[config.mk]
export PLATFORM = ihp-sg13g2
export DESIGN_NAME = bus_arbiter_rx
export DESIGN_NICKNAME = d
export VERILOG_FILES = /design/src/rtl/bus_arbiter_rx.sv
export SDC_FILE = /design/constraint.sdc
export NUM_CORES = 1
export LEC_CHECK = 0
export BUFFER_PORTS_ARGS = -buffer_cell sg13g2_buf_2
export CORE_UTILIZATION = 25
export CTS_CLUSTER_DIAMETER = 100
export DETAILED_ROUTE_END_ITERATION = 10
export PLACE_DENSITY = 0.49
export SYNTH_ARGS = -nofsm -noshare
export SYNTH_HDL_FRONTEND = slang
export SYNTH_SLANG_ARGS = --single-unit
[constraint.sdc]
create_clock -name clk_i -period 1.48 [get_ports clk_i]
set_clock_uncertainty 0.2 [all_clocks]
set_input_delay 0.296 -clock clk_i [delete_from_list [all_inputs] [get_ports clk_i]]
set_output_delay 0.296 -clock clk_i [all_outputs]
set_load 0.05 [all_outputs]
[src/rtl/bus_arbiter_rx.sv]
// -----------------------------------------------------------------------------
// bus_arbiter_rx
//
// Bus master for a shared tri-state bus that two sources (A, B) drive through
// complementary bufif1/bufif0 drivers. It arbitrates the two requests
// round-robin, steers the drivers with sel_o, and holds sel_o stable for
// SETTLE_CYC cycles so the bus can settle. It then captures the bus word,
// pulses an ack back to the winning source, and offers the word downstream on
// a valid/ready handshake.
//
// State table
//   state     | meaning
//   ----------+--------------------------------------------------------------
//   ST_IDLE   | no transfer in flight; arbitrate incoming requests
//   ST_SETTLE | sel_o driven to the granted source, bus settling
//   ST_HOLD   | word captured, out_valid_o high until downstream accepts
//
// Parameters
//   WIDTH       bus / data width in bits
//   SETTLE_CYC  cycles sel_o is held before the bus is sampled (1..15)
//
// Ports
//   clk_i        clock, rising edge
//   rst_i        synchronous reset, active-high
//   req_a_i      source A transfer request, held until ack_a_o
//   req_b_i      source B transfer request, held until ack_b_o
//   sel_o        bus select: 1 = A drives the bus, 0 = B drives the bus
//   bus_in_i     shared bus value
//   ack_a_o      one-cycle pulse: A's word has been captured
//   ack_b_o      one-cycle pulse: B's word has been captured
//   out_data_o   captured word
//   out_src_o    source of out_data_o: 1 = A, 0 = B
//   out_valid_o  out_data_o / out_src_o valid
//   out_ready_i  downstream accepts when out_valid_o & out_ready_i
//   busy_o       high whenever the FSM is not in ST_IDLE
// -----------------------------------------------------------------------------
module bus_arbiter_rx #(
   parameter int unsigned WIDTH      = 8,
   parameter int unsigned SETTLE_CYC = 1
) (
   input  logic             clk_i,
   input  logic             rst_i,
   input  logic             req_a_i,
   input  logic             req_b_i,
   output logic             sel_o,
   input  logic [WIDTH-1:0] bus_in_i,
   output logic             ack_a_o,
   output logic             ack_b_o,
   output logic [WIDTH-1:0] out_data_o,
   output logic             out_src_o,
   output logic             out_valid_o,
   input  logic             out_ready_i,
   output logic             busy_o
);

   typedef enum logic [1:0] {
      ST_IDLE   = 2'd0,
      ST_SETTLE = 2'd1,
      ST_HOLD   = 2'd2
   } state_e;

   // Counter reload: the capture happens on the edge where the count is zero,
   // so loading SETTLE_CYC-1 gives exactly SETTLE_CYC cycles of stable sel.
   localparam logic [3:0] CNT_INIT = 4'(SETTLE_CYC - 1);

   state_e           state_q, state_d;
   logic             sel_q, sel_d;
   logic             last_grant_q, last_grant_d;   // 1 = A, 0 = B
   logic [3:0]       cnt_q, cnt_d;
   logic             ack_a_q, ack_a_d;
   logic             ack_b_q, ack_b_d;
   logic [WIDTH-1:0] out_data_q, out_data_d;
   logic             out_src_q, out_src_d;
   logic             out_valid_q, out_valid_d;
   logic             busy_q, busy_d;

   logic             any_req;
   logic             grant_a;
   logic             granted_req;
   logic             settle_done;

   // A wins when it is the only requester, or on contention when B had the
   // previous grant. sel_q only moves on a grant, so it doubles as the record
   // of which source owns the transfer in flight.
   assign any_req     = req_a_i | req_b_i;
   assign grant_a     = req_a_i & (~req_b_i | ~last_grant_q);
   assign granted_req = sel_q ? req_a_i : req_b_i;
   assign settle_done = (cnt_q == 4'd0);

   // ---------------------------------------------------------------- state reg
   always_ff @(posedge clk_i) begin
      if (rst_i) begin
         state_q      <= ST_IDLE;
         sel_q        <= 1'b1;
         last_grant_q <= 1'b0;
         cnt_q        <= 4'd0;
         ack_a_q      <= 1'b0;
         ack_b_q      <= 1'b0;
         out_data_q   <= '0;
         out_src_q    <= 1'b0;
         out_valid_q  <= 1'b0;
         busy_q       <= 1'b0;
      end else begin
         state_q      <= state_d;
         sel_q        <= sel_d;
         last_grant_q <= last_grant_d;
         cnt_q        <= cnt_d;
         ack_a_q      <= ack_a_d;
         ack_b_q      <= ack_b_d;
         out_data_q   <= out_data_d;
         out_src_q    <= out_src_d;
         out_valid_q  <= out_valid_d;
         busy_q       <= busy_d;
      end
   end

   // --------------------------------------------------------------- next state
   always_comb begin
      state_d = state_q;
      unique case (state_q)
         ST_IDLE: begin
            if (any_req) begin
               state_d = ST_SETTLE;
            end
         end
         ST_SETTLE: begin
            if (!granted_req) begin
               state_d = ST_IDLE;
            end else if (settle_done) begin
               state_d = ST_HOLD;
            end
         end
         ST_HOLD: begin
            // out_valid_q is always high here, so ready alone completes it.
            if (out_ready_i) begin
               state_d = ST_IDLE;
            end
         end
         default: begin
            state_d = ST_IDLE;
         end
      endcase
   end

   // ---------------------------------------------------------------- outputs
   always_comb begin
      sel_d        = sel_q;
      last_grant_d = last_grant_q;
      cnt_d        = cnt_q;
      ack_a_d      = 1'b0;
      ack_b_d      = 1'b0;
      out_data_d   = out_data_q;
      out_src_d    = out_src_q;
      out_valid_d  = out_valid_q;

      unique case (state_q)
         ST_IDLE: begin
            if (any_req) begin
               sel_d = grant_a;
               cnt_d = CNT_INIT;
            end
         end
         ST_SETTLE: begin
            // An aborted transfer leaves last_grant alone so the dropped
            // source does not lose its round-robin turn.
            if (granted_req) begin
               if (!settle_done) begin
                  cnt_d = cnt_q - 4'd1;
               end else begin
                  out_data_d   = bus_in_i;
                  out_src_d    = sel_q;
                  out_valid_d  = 1'b1;
                  ack_a_d      = sel_q;
                  ack_b_d      = ~sel_q;
                  last_grant_d = sel_q;
               end
            end
         end
         ST_HOLD: begin
            if (out_ready_i) begin
               out_valid_d = 1'b0;
            end
         end
         default: begin
            out_valid_d = 1'b0;
         end
      endcase

      busy_d = (state_d != ST_IDLE);
   end

   assign sel_o       = sel_q;
   assign ack_a_o     = ack_a_q;
   assign ack_b_o     = ack_b_q;
   assign out_data_o  = out_data_q;
   assign out_src_o   = out_src_q;
   assign out_valid_o = out_valid_q;
   assign busy_o      = busy_q;

endmodule

==> qor_table.md, run 1 <==
| Parameter | This run | Unit |
|---|---|---|
| Via density per instance | 5.221 | - |
| Critical path data required time | 1.34 | ns |
| Share of the clock period used by the worst path after layout | 90.05 | % |
| Number of buffers added by the clock tree synthesis step | 5 | - |
| Maxcap violations | 0 | - |
| Final-layout setup total negative slack | 0 | ns |
| Post-CTS clock slew at the launch and capture registers of the worst setup and hold paths | 0.04 | ns |
| Area share of the largest cell type after synthesis | 57.14 | % |
| Most common library cell in the layout ignoring fill and taps | buf_2 | - |
| Critical path origin | cnt_q[0]$_SDFFE_PP0P_ | - |
| Count of cell types in the netlist | 27 | - |
| Clock latency on the worst-skew pair | 0.19 | ns |
| Count of antenna diodes in the layout | 0 | - |
| Total setup violations reported at the end of the flow | 0 | - |
| R2R Path End | out_src_o$_SDFFE_PP0P_ | - |
| Final critical-path setup slack | 0.1473 | ns |
| Layout fillers | 443 | - |
| Placed Instances | 144 | - |
| Total power density per cell area | 609.5 | nW/um2 |
| Share of synthesized area occupied by flip-flops and latches | 57.14 | % |
| Initial antenna violation count | 0 | - |
| Path type of the worst setup path | reg2reg | - |
| Headroom to the max-slew limit | 93.21 | % |
| Type of destination of the critical path | flip-flop | - |
| Number of placement rows | 21 | - |
| Cell taking the most area after synthesis | dfrbpq_1 | - |
| Final count of pins violating max slew | 0 | - |
| Register-to-register setup slack | 0.15 | ns |
| Total power draw | 1.303 | mW |
| Area contributors post-synth | dfrbpq_1, nand2_1, a21oi_1 | - |
| Maximum number of pins on one net before global-route repair | 9 | - |
| Setup crit end | out_src_o$_SDFFE_PP0P_ | - |
| Iteration-0 DRC count of the detailed router | 57 | - |
| Sequential cell area | 979.8 | um2 |
| Final weighted congestion in routability-driven placement | 0.4912 | - |
| Number of well taps | 0 | - |
| First-pass GRT wire length | 5320 | um |
| Cell chosen for the clock root | buf_4 | - |
| Detailed-routing iteration count for the pre-antenna-repair pass | 2 | - |
| Area of the die | 13880 | um2 |
| Area used by multi-input combinational logic | 640.5 | um2 |
| Layout Cells excl Fill | 149 | - |
| Minimum clock period after layout | 1.333 | ns |
| Number of nets still failing antenna checks after routing | 0 | - |
| Synth Cell Area | 1715 | um2 |
| Slew at the pin closest to its max-slew limit | 0.1702 | ns |
| Number of design rule violations left after detail routing | 0 | - |
| Die boundary width | 117.8 | um |
| Worst-case reg-to-reg path depth | 5 | - |
| Highest fanout seen on the critical path | 8 | - |
| Port-buffer cells | 26 | - |
| Detailed-route wire length | 3228 | um |
| Setup repair after global routing missed its margin | false | - |
| Average cell area after synthesis | 17.50 | um2 |
| Clk sinks | 20 | - |
| Most used cells in the layout excluding fill and tap cells | buf_2, nand2_1, dfrbpq_1, tiehi, a21oi_1 | - |
| HPWL Detailed | 2554 | um |
| Post-synthesis sequential element count | 20 | - |
| Routed length per instance | 21.66 | um |
| Max-fanout violation count | 0 | - |
| Worst Hold Margin | 0.06606 | ns |
| CTS tree | built | - |
| Worst Path Arrival | 1.20 | ns |
| Crit-path slowest cell | and3_1 | - |
| Synth warn | 1 | - |
| Post-synthesis instance total | 98 | - |
| Final hold vios | 0 | - |
| Status | finished, final reports clean | - |
| Resize count post-CTS | 0 | - |
| Total vias in the final route | 778 | - |
| Upper clock frequency limit | 750.3 | MHz |
| Count of cell instances traversed by the critical path | 5 | - |
| Buffer count from post-CTS setup fixing | 0 | - |
| Worst Hold Launch | rst_i | - |
| Buffers & Inverters on Critical Path | 1 | - |
| Number of hold buffers added after CTS | 0 | - |
| Pleak | 278.3 | nW |
| Depth of the CTS H-tree | 2 | - |
| # IOs | 27 | - |
| Largest stage delay on the critical path | 0.26 | ns |
| Vias in the first global route | 860 | - |
| Remaining Overflow, GRT | 0 | - |
| Die Y-Extent | 117.8 | um |
| Layout overhead on the synthesized area | 24.66 | % |
| Share of final-layout standard cells stronger than drive strength 1 | 22.82 | % |
| Worst min path class | in2reg | - |
| CP Launch Type | flip-flop | - |
| Final net count | 164 | - |
| Clock tree buffer depth | 2 | - |
| Ordered list of cells on the worst path | nor4_2, and3_1, buf_1, nand2_1, a21oi_1 | - |
| Starting density of the core | 26.32 | % |
| Place WS | 0.1259 | ns |
| CORE AREA | 6516 | um2 |
| Origin of the critical flop-to-flop path | cnt_q[0]$_SDFFE_PP0P_ | - |
| Overall track demand over capacity in global routing | 3.616 | % |
| Cell family with most CP delay | simple AND/OR/NAND/NOR gates | - |
| Peak ir drop on the vdd network | 0.003603 | V |
-- registers in the layout, indices dropped and copies added (netlist names) --
| register | flops |
|---|---|
| out_src_o | 1 |
| ack_a_o | 1 |
| busy_o | 1 |
| state_q | 2 |
| sel_o | 1 |
| out_data_o | 8 |
| ack_b_o | 1 |
| cnt_q | 4 |
| out_valid_o | 1 |
-- per-layer routing --
| layer | GRT usage, % | vias up | wire length [um] |
|---|---|---|---|
| Metal5 | 0 | - | 0 |
| Metal4 | 0 | 0 | 28 |
| Metal3 | 5.681 | 4 | 1372 |
| Metal2 | 9.228 | 336 | 1827 |
| Metal1 | - | 438 | - |
-- kinds of logic (layout without fill, tap and decap cells) --
family                 Yosys count  count (layout)  share of synthesized area (%)
multiplexers                     1               1                          1.164
AND/OR/NAND/NOR                 45              45                          23.07
other                            1              20                         0.4233
buffers and inverters            9              41                          5.079
flip-flops                      20              20                          57.14
AO/OA/AOI/OAI                   22              22                          13.12
-- metrics by stage --
step           utilization [%]  instance area, um2
6_report                 32.80                2137
5_1_grt                  32.80                2137
4_1_cts                  32.80                2137
3_5_place_dp             31.69                2065
3_3_place_gp             31.69                2065
2_1_floorplan                -                1853
-- report_power, final --
group	internal, mW	switching [mW]
Sequential	0.799	0.0298
Combinational	0.0867	0.146
Clock	0.124	0.117
Total	1.01	0.293
-- cell type report --
type / count / area share (%)
multi-input cells: 68 / 29.97
clock buffers: 5 / 3.396
repair buffers: 31 / 12.73
inverters: 5 / 1.273
tie cells: 20 / 6.791
flip-flops and latches: 20 / 45.84
-- cells in the mapped netlist --
cell type      count
nand2_1           21
buf_4              1
dfrbpq_1          20
nor4_2             1
nor2b_1            1
and2_1             2
buf_1              1
tiehi              1
and3_1             1
or3_1              1
a21o_1             2
nand3_1            3
nor2_1             5
or2_1              1
or2_2              1
o21ai_1            3
dlygate4sd1_1      1
nand2b_1           1
a22oi_1            1
inv_1              5
nor3_1             4
mux2_2             1
buf_8              1
a21oi_1           13
a221oi_1           3
nand3b_1           2
or4_1              1
-- worst register-to-register path: stages (launching register included) --
cell and delay, ns:
dfrbpq_1 0.25, nor4_2 0.21, and3_1 0.26, buf_1 0.14, nand2_1 0.07, a21oi_1 0.08
-- worst min-delay path by stage --
stage | end | slack [ns] | cells after the start
floorplan | cnt_q[3]$_SDFFE_PP0P_ | 0.11 | 2
global placement | out_data_o[2]$_SDFFE_PP0P_ | 0.09 | 2
detailed placement | out_data_o[0]$_SDFFE_PP0P_ | 0.09 | 2
CTS | out_data_o[0]$_SDFFE_PP0P_ | 0.06 | 2
global route | out_data_o[1]$_SDFFE_PP0P_ | 0.06 | 3
finish | out_data_o[1]$_SDFFE_PP0P_ | 0.07 | 2
Note: power is estimated with default switching activity, not from simulation.
==> inputs of run 2 (changes only) <==
ABC_CLOCK_PERIOD_IN_PS = 1130   (was not set)
PLACE_DENSITY = 0.5   (was 0.49)
clock period = 1.13 ns   (was 1.48 ns; I/O delays follow)
==> run 2 against run 1 <==
  * The flow now finishes with violations (negative setup slack)
  * Global-route usage rose by 0.32 points
  * Maximum frequency rose by 13%
  * Critical path depth down 1
  * Utilization is 6.6 points higher
  * Worst hold slack lost 0.057 ns
  * Non-clock buffer count grew 21
  * Flip-flop and latch count stayed put
  * Routed wire length rose by 18%
  * Count of clock-buffer cells in the layout rose by 3
  * Clock power up 48%
  * Sequential share of layout area fell by 7.4 points
  * Largest cell class unchanged
  * Largest power group unchanged
==> qor_table.md, run 2 (synthesis gave the netlist of run 1 again) <==
| Parameter | This run | Unit | Change |
|---|---|---|---|
| Status | finished, violations left | - |  |
| Failing checks | negative setup slack | - |  |
| Type of destination of the critical path | flip-flop | - |  |
| Number of design rule violations left after detail routing | 0 | - | unchanged |
| Count of antenna diodes in the layout | 0 | - | unchanged |
| Cell chosen for the clock root | buf_4 | - |  |
| Die boundary width | 117.8 | um | unchanged |
| Slew at the pin closest to its max-slew limit | 0.2021 | ns | +0.03187 ns |
| Detailed-route wire length | 3796 | um | +18% |
| Share of final-layout standard cells stronger than drive strength 1 | 43.93 | % | +21 points |
| Peak ir drop on the vdd network | 0.005901 | V | +64% |
| Routed length per instance | 21.94 | um | +1.3% |
| Upper clock frequency limit | 849.7 | MHz | +13% |
| Post-CTS clock slew at the launch and capture registers of the worst setup and hold paths | 0.04 | ns | about the same |
| Area of the die | 13880 | um2 | unchanged |
| Clock latency on the worst-skew pair | 0.19 | ns | about the same |
| Number of buffers added by the clock tree synthesis step | 5 | - | unchanged |
| CTS tree | built | - |  |
| Overall track demand over capacity in global routing | 3.933 | % | +0.32 points |
| First-pass GRT wire length | 5904 | um | +11% |
| Maxcap violations | 0 | - | unchanged |
| Max-fanout violation count | 0 | - | unchanged |
| CORE AREA | 6516 | um2 | unchanged |
| Layout Cells excl Fill | 173 | - | +16% |
| Number of nets still failing antenna checks after routing | 0 | - | unchanged |
| Worst Path Arrival | 1.02 | ns | -0.18 ns |
| Worst min path class | in2reg | - |  |
| Detailed-routing iteration count for the pre-antenna-repair pass | 4 | - | +2 |
| Vias in the first global route | 918 | - | +6.7% |
| Total power density per cell area | 730.8 | nW/um2 | +20% |
| Place WS | -0.06905 | ns | -0.1950 ns |
| Most used cells in the layout excluding fill and tap cells | buf_2, tiehi, buf_1 | - |  |
| Layout overhead on the synthesized area | 49.74 | % |  |
| Critical path data required time | 0.98 | ns | -0.36 ns |
| Total power draw | 1.876 | mW | +44% |
| Starting density of the core | 26.32 | % | unchanged |
| CP Launch Type | flip-flop | - |  |
| Total vias in the final route | 872 | - | +12% |
| Final standard cell utilization of the core | 39.40 | % | +6.6 points |
| Final weighted congestion in routability-driven placement | 0.5034 | - | +2.5% |
| Number of well taps | 0 | - | unchanged |
| Remaining Overflow, GRT | 0 | - | unchanged |
| Minimum clock period after layout | 1.177 | ns | -0.1558 ns |
| Path type of the worst setup path | reg2reg | - |  |
| Number of placement rows | 21 | - | unchanged |
| Iteration-0 DRC count of the detailed router | 82 | - | +44% |
| Worst Hold Margin | 0.009179 | ns | -0.05689 ns |
| Final count of pins violating max slew | 0 | - | unchanged |
| Most common library cell in the layout ignoring fill and taps | buf_2 | - |  |
| Setup repair after global routing missed its margin | true | - |  |
| Clk sinks | 20 | - | unchanged |
| Final-layout setup total negative slack | -0.2287 | ns | -0.2287 ns |
| Highest fanout seen on the critical path | 4 | - | -4 |
| Headroom to the max-slew limit | 91.94 | % | -1.3 points |
| Register-to-register setup slack | -0.05 | ns | -0.19 ns |
| Die Y-Extent | 117.8 | um | unchanged |
| Final hold vios | 0 | - | unchanged |
| Depth of the CTS H-tree | 2 | - | unchanged |
| Maximum number of pins on one net before global-route repair | 8 | - | -1 |
| # IOs | 27 | - | unchanged |
| Port-buffer cells | 26 | - | unchanged |
| Share of the clock period used by the worst path after layout | 104.2 | % | +14 points |
| Final net count | 185 | - | +13% |
| Flip-flop count of the largest register after layout | 8 | - | unchanged |
| Placed Instances | 158 | - | +9.7% |
| Total setup violations reported at the end of the flow | 14 | - | +14 |
| Initial antenna violation count | 0 | - | unchanged |
| Post-route cell area | 2567 | um2 | +20% |
| Via density per instance | 5.040 | - | -3.5% |
| Area after detailed placement | 2172 | um2 | +5.2% |
| Pleak | 255.8 | nW | -8.1% |
| HPWL Detailed | 2969 | um | +16% |
| Clock tree buffer depth | 2 | - | unchanged |
| Final critical-path setup slack | -0.04695 | ns | -0.1942 ns |
[run 2: per-layer routing]
layer | track usage [%] | wire length (um) | vias up
Metal1 | - | - | 481
Metal2 | 10.26 | 2116 | 370
Metal3 | 5.913 | 1572 | 21
Metal4 | 0.1372 | 107 | 0
Metal5 | 0 | 0 | -
[run 2: final timing paths]
kind,cells after the start,end,start
worst max-delay path,4,cnt_q[0]$_SDFFE_PP0P_,cnt_q[2]$_SDFFE_PP0P_
worst min-delay path,3,out_data_o[3]$_SDFFE_PP0P_,bus_in_i[3]
worst max register to register,4,cnt_q[0]$_SDFFE_PP0P_,cnt_q[2]$_SDFFE_PP0P_
worst min register to register,2,out_data_o[2]$_SDFFE_PP0P_,out_data_o[2]$_SDFFE_PP0P_
[run 2: repair_timing]
action / CTS / global route
pin swaps: 17 / 6
setup buffers: 1 / 2
endpoints found under the hold margin: 2 / 1
gates resized for setup: 23 / 22
setup endpoints to repair: 16 / 18
hold buffers: 3 / 1
[run 2: final cells by class]
cell class | count | area (um2)
repair buffers | 52 | 537.1
fillers | 436 | 3948
flip-flops and latches | 20 | 987.0
clock buffers | 8 | 94.35
inverters | 5 | 27.22
multi-input cells | 68 | 776.6
tie cells | 20 | 145.2
[run 2: power by group]
| part | internal, mW | switching, mW |
|---|---|---|
| clock network | 0.192 | 0.163 |
| logic | 0.191 | 0.251 |
| registers | 1.05 | 0.0294 |
| total | 1.43 | 0.443 |
[run 2: critical path, stage by stage (launching register included)]
cell and delay [ns]:
dfrbpq_2 0.20, or4_1 0.21, a22oi_1 0.18, o21ai_1 0.10, a221oi_1 0.14
==> inputs of run 3 (changes only) <==
BUFFER_PORTS_ARGS = -buffer_cell sg13g2_buf_4   (was -buffer_cell sg13g2_buf_2)
SKIP_CTS_REPAIR_TIMING = 1   (was not set)
==> run 3 against run 2 <==
  * The run still ends with negative setup slack unresolved
  * Highest routed layer unchanged
  * Register-to-register slack worse by 0.02 ns
  * Final area grew 8.1%
  * Maximum frequency down 2.0%
  * Final cell count grew 2.9%
  * Total power rose by 2.1%
  * Setup slack worse by 0.024 ns
  * Flip-flop and latch count unchanged
  * Largest cell class unchanged
  * Die area is the same
  * Clock power hardly changed
==> qor_table.md, run 3 (synthesis gave the netlist of run 1 again) <==
| Parameter | This run | Unit | Change |
|---|---|---|---|
| Status | finished, violations left | - |  |
| Failing checks | negative setup slack | - |  |
| Remaining Overflow, GRT | 0 | - | unchanged |
| Share of the clock period used by the worst path after layout | 106.3 | % | +2.1 points |
| CP Launch Type | flip-flop | - |  |
| Detailed-routing iteration count for the pre-antenna-repair pass | 4 | - | unchanged |
| Sequential cell area | 988.8 | um2 | +0.18% |
| Final weighted congestion in routability-driven placement | 0.4942 | - | -1.8% |
| Total power draw | 1.916 | mW | +2.1% |
| Buffers & Inverters on Critical Path | 3 | - | +3 |
| Vias in the first global route | 905 | - | -1.4% |
| Highest fanout seen on the critical path | 7 | - | +3 |
| # IOs | 27 | - | unchanged |
| Flip-flop count of the largest register after layout | 8 | - | unchanged |
| Number of placement rows | 21 | - | unchanged |
| Detailed-route wire length | 3802 | um | +0.16% |
| Routed length per instance | 21.36 | um | -2.7% |
| Area of the die | 13880 | um2 | unchanged |
| Worst Path Arrival | 1.07 | ns | +0.05 ns |
| Layout overhead on the synthesized area | 61.90 | % |  |
| Cell chosen for the clock root | buf_4 | - |  |
| Total setup violations reported at the end of the flow | 17 | - | +3 |
| Headroom to the max-slew limit | 90.41 | % | -1.5 points |
| Worst Hold Margin | 0.007324 | ns | -0.001856 ns |
| Worst min path class | in2reg | - |  |
| Post-CTS clock slew at the launch and capture registers of the worst setup and hold paths | 0.04 | ns | about the same |
| Clock latency on the worst-skew pair | 0.19 | ns | about the same |
| Pleak | 249.2 | nW | -2.6% |
| Max-fanout violation count | 0 | - | unchanged |
| Final critical-path setup slack | -0.07082 | ns | -0.02387 ns |
| Ordered list of cells on the worst path | buf_2, nor4_2, buf_1, nand3_1, buf_4, nand2_1, a21oi_2 | - |  |
| Path type of the worst setup path | reg2reg | - |  |
| Overall track demand over capacity in global routing | 3.985 | % | +0.052 points |
| Die Y-Extent | 117.8 | um | unchanged |
| Slew at the pin closest to its max-slew limit | 0.2404 | ns | +0.03830 ns |
| Share of final-layout standard cells stronger than drive strength 1 | 42.70 | % | -1.2 points |
| CORE AREA | 6516 | um2 | unchanged |
| Power share of the sequential group | 56.2 | % | -1.3 points |
| Final standard cell utilization of the core | 42.61 | % | +3.2 points |
| Clock tree buffer depth | 2 | - | unchanged |
| Peak ir drop on the vdd network | 0.004386 | V | -26% |
| Most used cells in the layout excluding fill and tap cells | buf_4, tiehi, buf_1 | - |  |
| Maximum number of pins on one net before global-route repair | 9 | - | +1 |
| Area used by multi-input combinational logic | 776.6 | um2 | unchanged |
| Setup repair after global routing missed its margin | true | - |  |
| Iteration-0 DRC count of the detailed router | 120 | - | +46% |
| Largest stage delay on the critical path | 0.19 | ns | -0.02 ns |
| Switching fraction of total power | 23.42 | % | -0.20 points |
| Clk sinks | 20 | - | unchanged |
| Starting density of the core | 26.32 | % | unchanged |
| Minimum clock period after layout | 1.201 | ns | +0.02387 ns |
| Count of antenna diodes in the layout | 0 | - | unchanged |
| Final hold vios | 0 | - | unchanged |
| Internal portion of total power | 1.467 | mW | +2.4% |
| Switching power summed over all nets | 0.4488 | mW | +1.2% |
| Total power density per cell area | 690.2 | nW/um2 | -5.6% |
| Final count of pins violating max slew | 0 | - | unchanged |
| Number of nets still failing antenna checks after routing | 0 | - | unchanged |
| Origin of the critical flop-to-flop path | cnt_q[2]$_SDFFE_PP0P_ | - |  |
| Combinational group share of total power | 25.0 | % | +1.5 points |
| Number of design rule violations left after detail routing | 0 | - | unchanged |
| Crit-path slowest cell | dfrbpq_2 | - |  |
| Total vias in the final route | 862 | - | -1.1% |
| Number of buffers added by the clock tree synthesis step | 5 | - | unchanged |
| Critical path origin | cnt_q[2]$_SDFFE_PP0P_ | - |  |
| Relative contribution of the clock network to total power | 18.7 | % | -0.3 points |
| First-pass GRT wire length | 5832 | um | -1.2% |
| Layout fillers | 412 | - | -5.5% |
| Port-buffer cells | 26 | - | unchanged |
| Via density per instance | 4.843 | - | -3.9% |
| Depth of the CTS H-tree | 2 | - | unchanged |
| Initial antenna violation count | 0 | - | unchanged |
| Upper clock frequency limit | 832.8 | MHz | -2.0% |
| Critical path data required time | 1.00 | ns | +0.02 ns |
| HPWL Detailed | 2828 | um | -4.7% |
| Final net count | 190 | - | +2.7% |
| Type of destination of the critical path | flip-flop | - |  |
| Number of well taps | 0 | - | unchanged |
| Cell family with most CP delay | buffers and inverters | - |  |
| CTS tree | built | - |  |
| Most common library cell in the layout ignoring fill and taps | buf_4 | - |  |
| Maxcap violations | 0 | - | unchanged |
| Die boundary width | 117.8 | um | unchanged |
| Worst Hold Launch | bus_in_i[6] | - |  |
==> run 3: worst paths after layout <==
path	endpoint	slack [ns]	cells past startpoint
max reg2reg	out_src_o$_SDFFE_PP0P_	-0.07	7
min reg2reg	out_data_o[6]$_SDFFE_PP0P_	0.10	2
min	out_data_o[6]$_SDFFE_PP0P_	0.007	3
max	out_src_o$_SDFFE_PP0P_	-0.07	7
==> run 3: tightest hold or removal path: stages <==
cell,delay [ns]
buf_4,0.06
nand2_1,0.03
a21oi_1,0.05
==> run 3: routing by layer <==
metal	wire length [um]	vias up	global-route usage, %
Metal1	-	490	-
Metal2	2023	357	9.846
Metal3	1710	15	6.504
Metal4	68	0	0
Metal5	0	-	0
==> run 3: layout make-up <==
type                            instances  share of cell area, %
Clock buffer                            8                  3.399
Inverter                                5                 0.9804
Multi-Input combinational cell         68                  27.97
Sequential cell                        20                  35.62
Tie cell                               20                  5.229
Timing Repair Buffer                   57                  26.80
==> run 3: power groups by stage <==
stage                     sequential, mW  clock [mW]  combinational [mW]
final                               1.08       0.359               0.479
after detailed placement            1.09           0               0.383
after floorplan                     1.16           0               0.164
after CTS                           1.07       0.378               0.385
after global routing                1.08       0.405               0.522
after global placement              1.08           0               0.377
==> run 3: metrics by stage <==
stage / worst slack (ns) / TNS [ns] / area (um2) / std cells
2_1_floorplan: -0.01105 / -0.03940 / 1854 / 117
3_5_place_dp: -0.06891 / -0.3455 / 2319 / 158
3_3_place_gp: -0.07016 / -0.1360 / 2319 / 158
4_1_cts: -0.05792 / -0.4153 / 2413 / 166
6_report: -0.07082 / -0.7197 / 2776 / 178
5_1_grt: -0.1616 / -1.991 / 2776 / 178
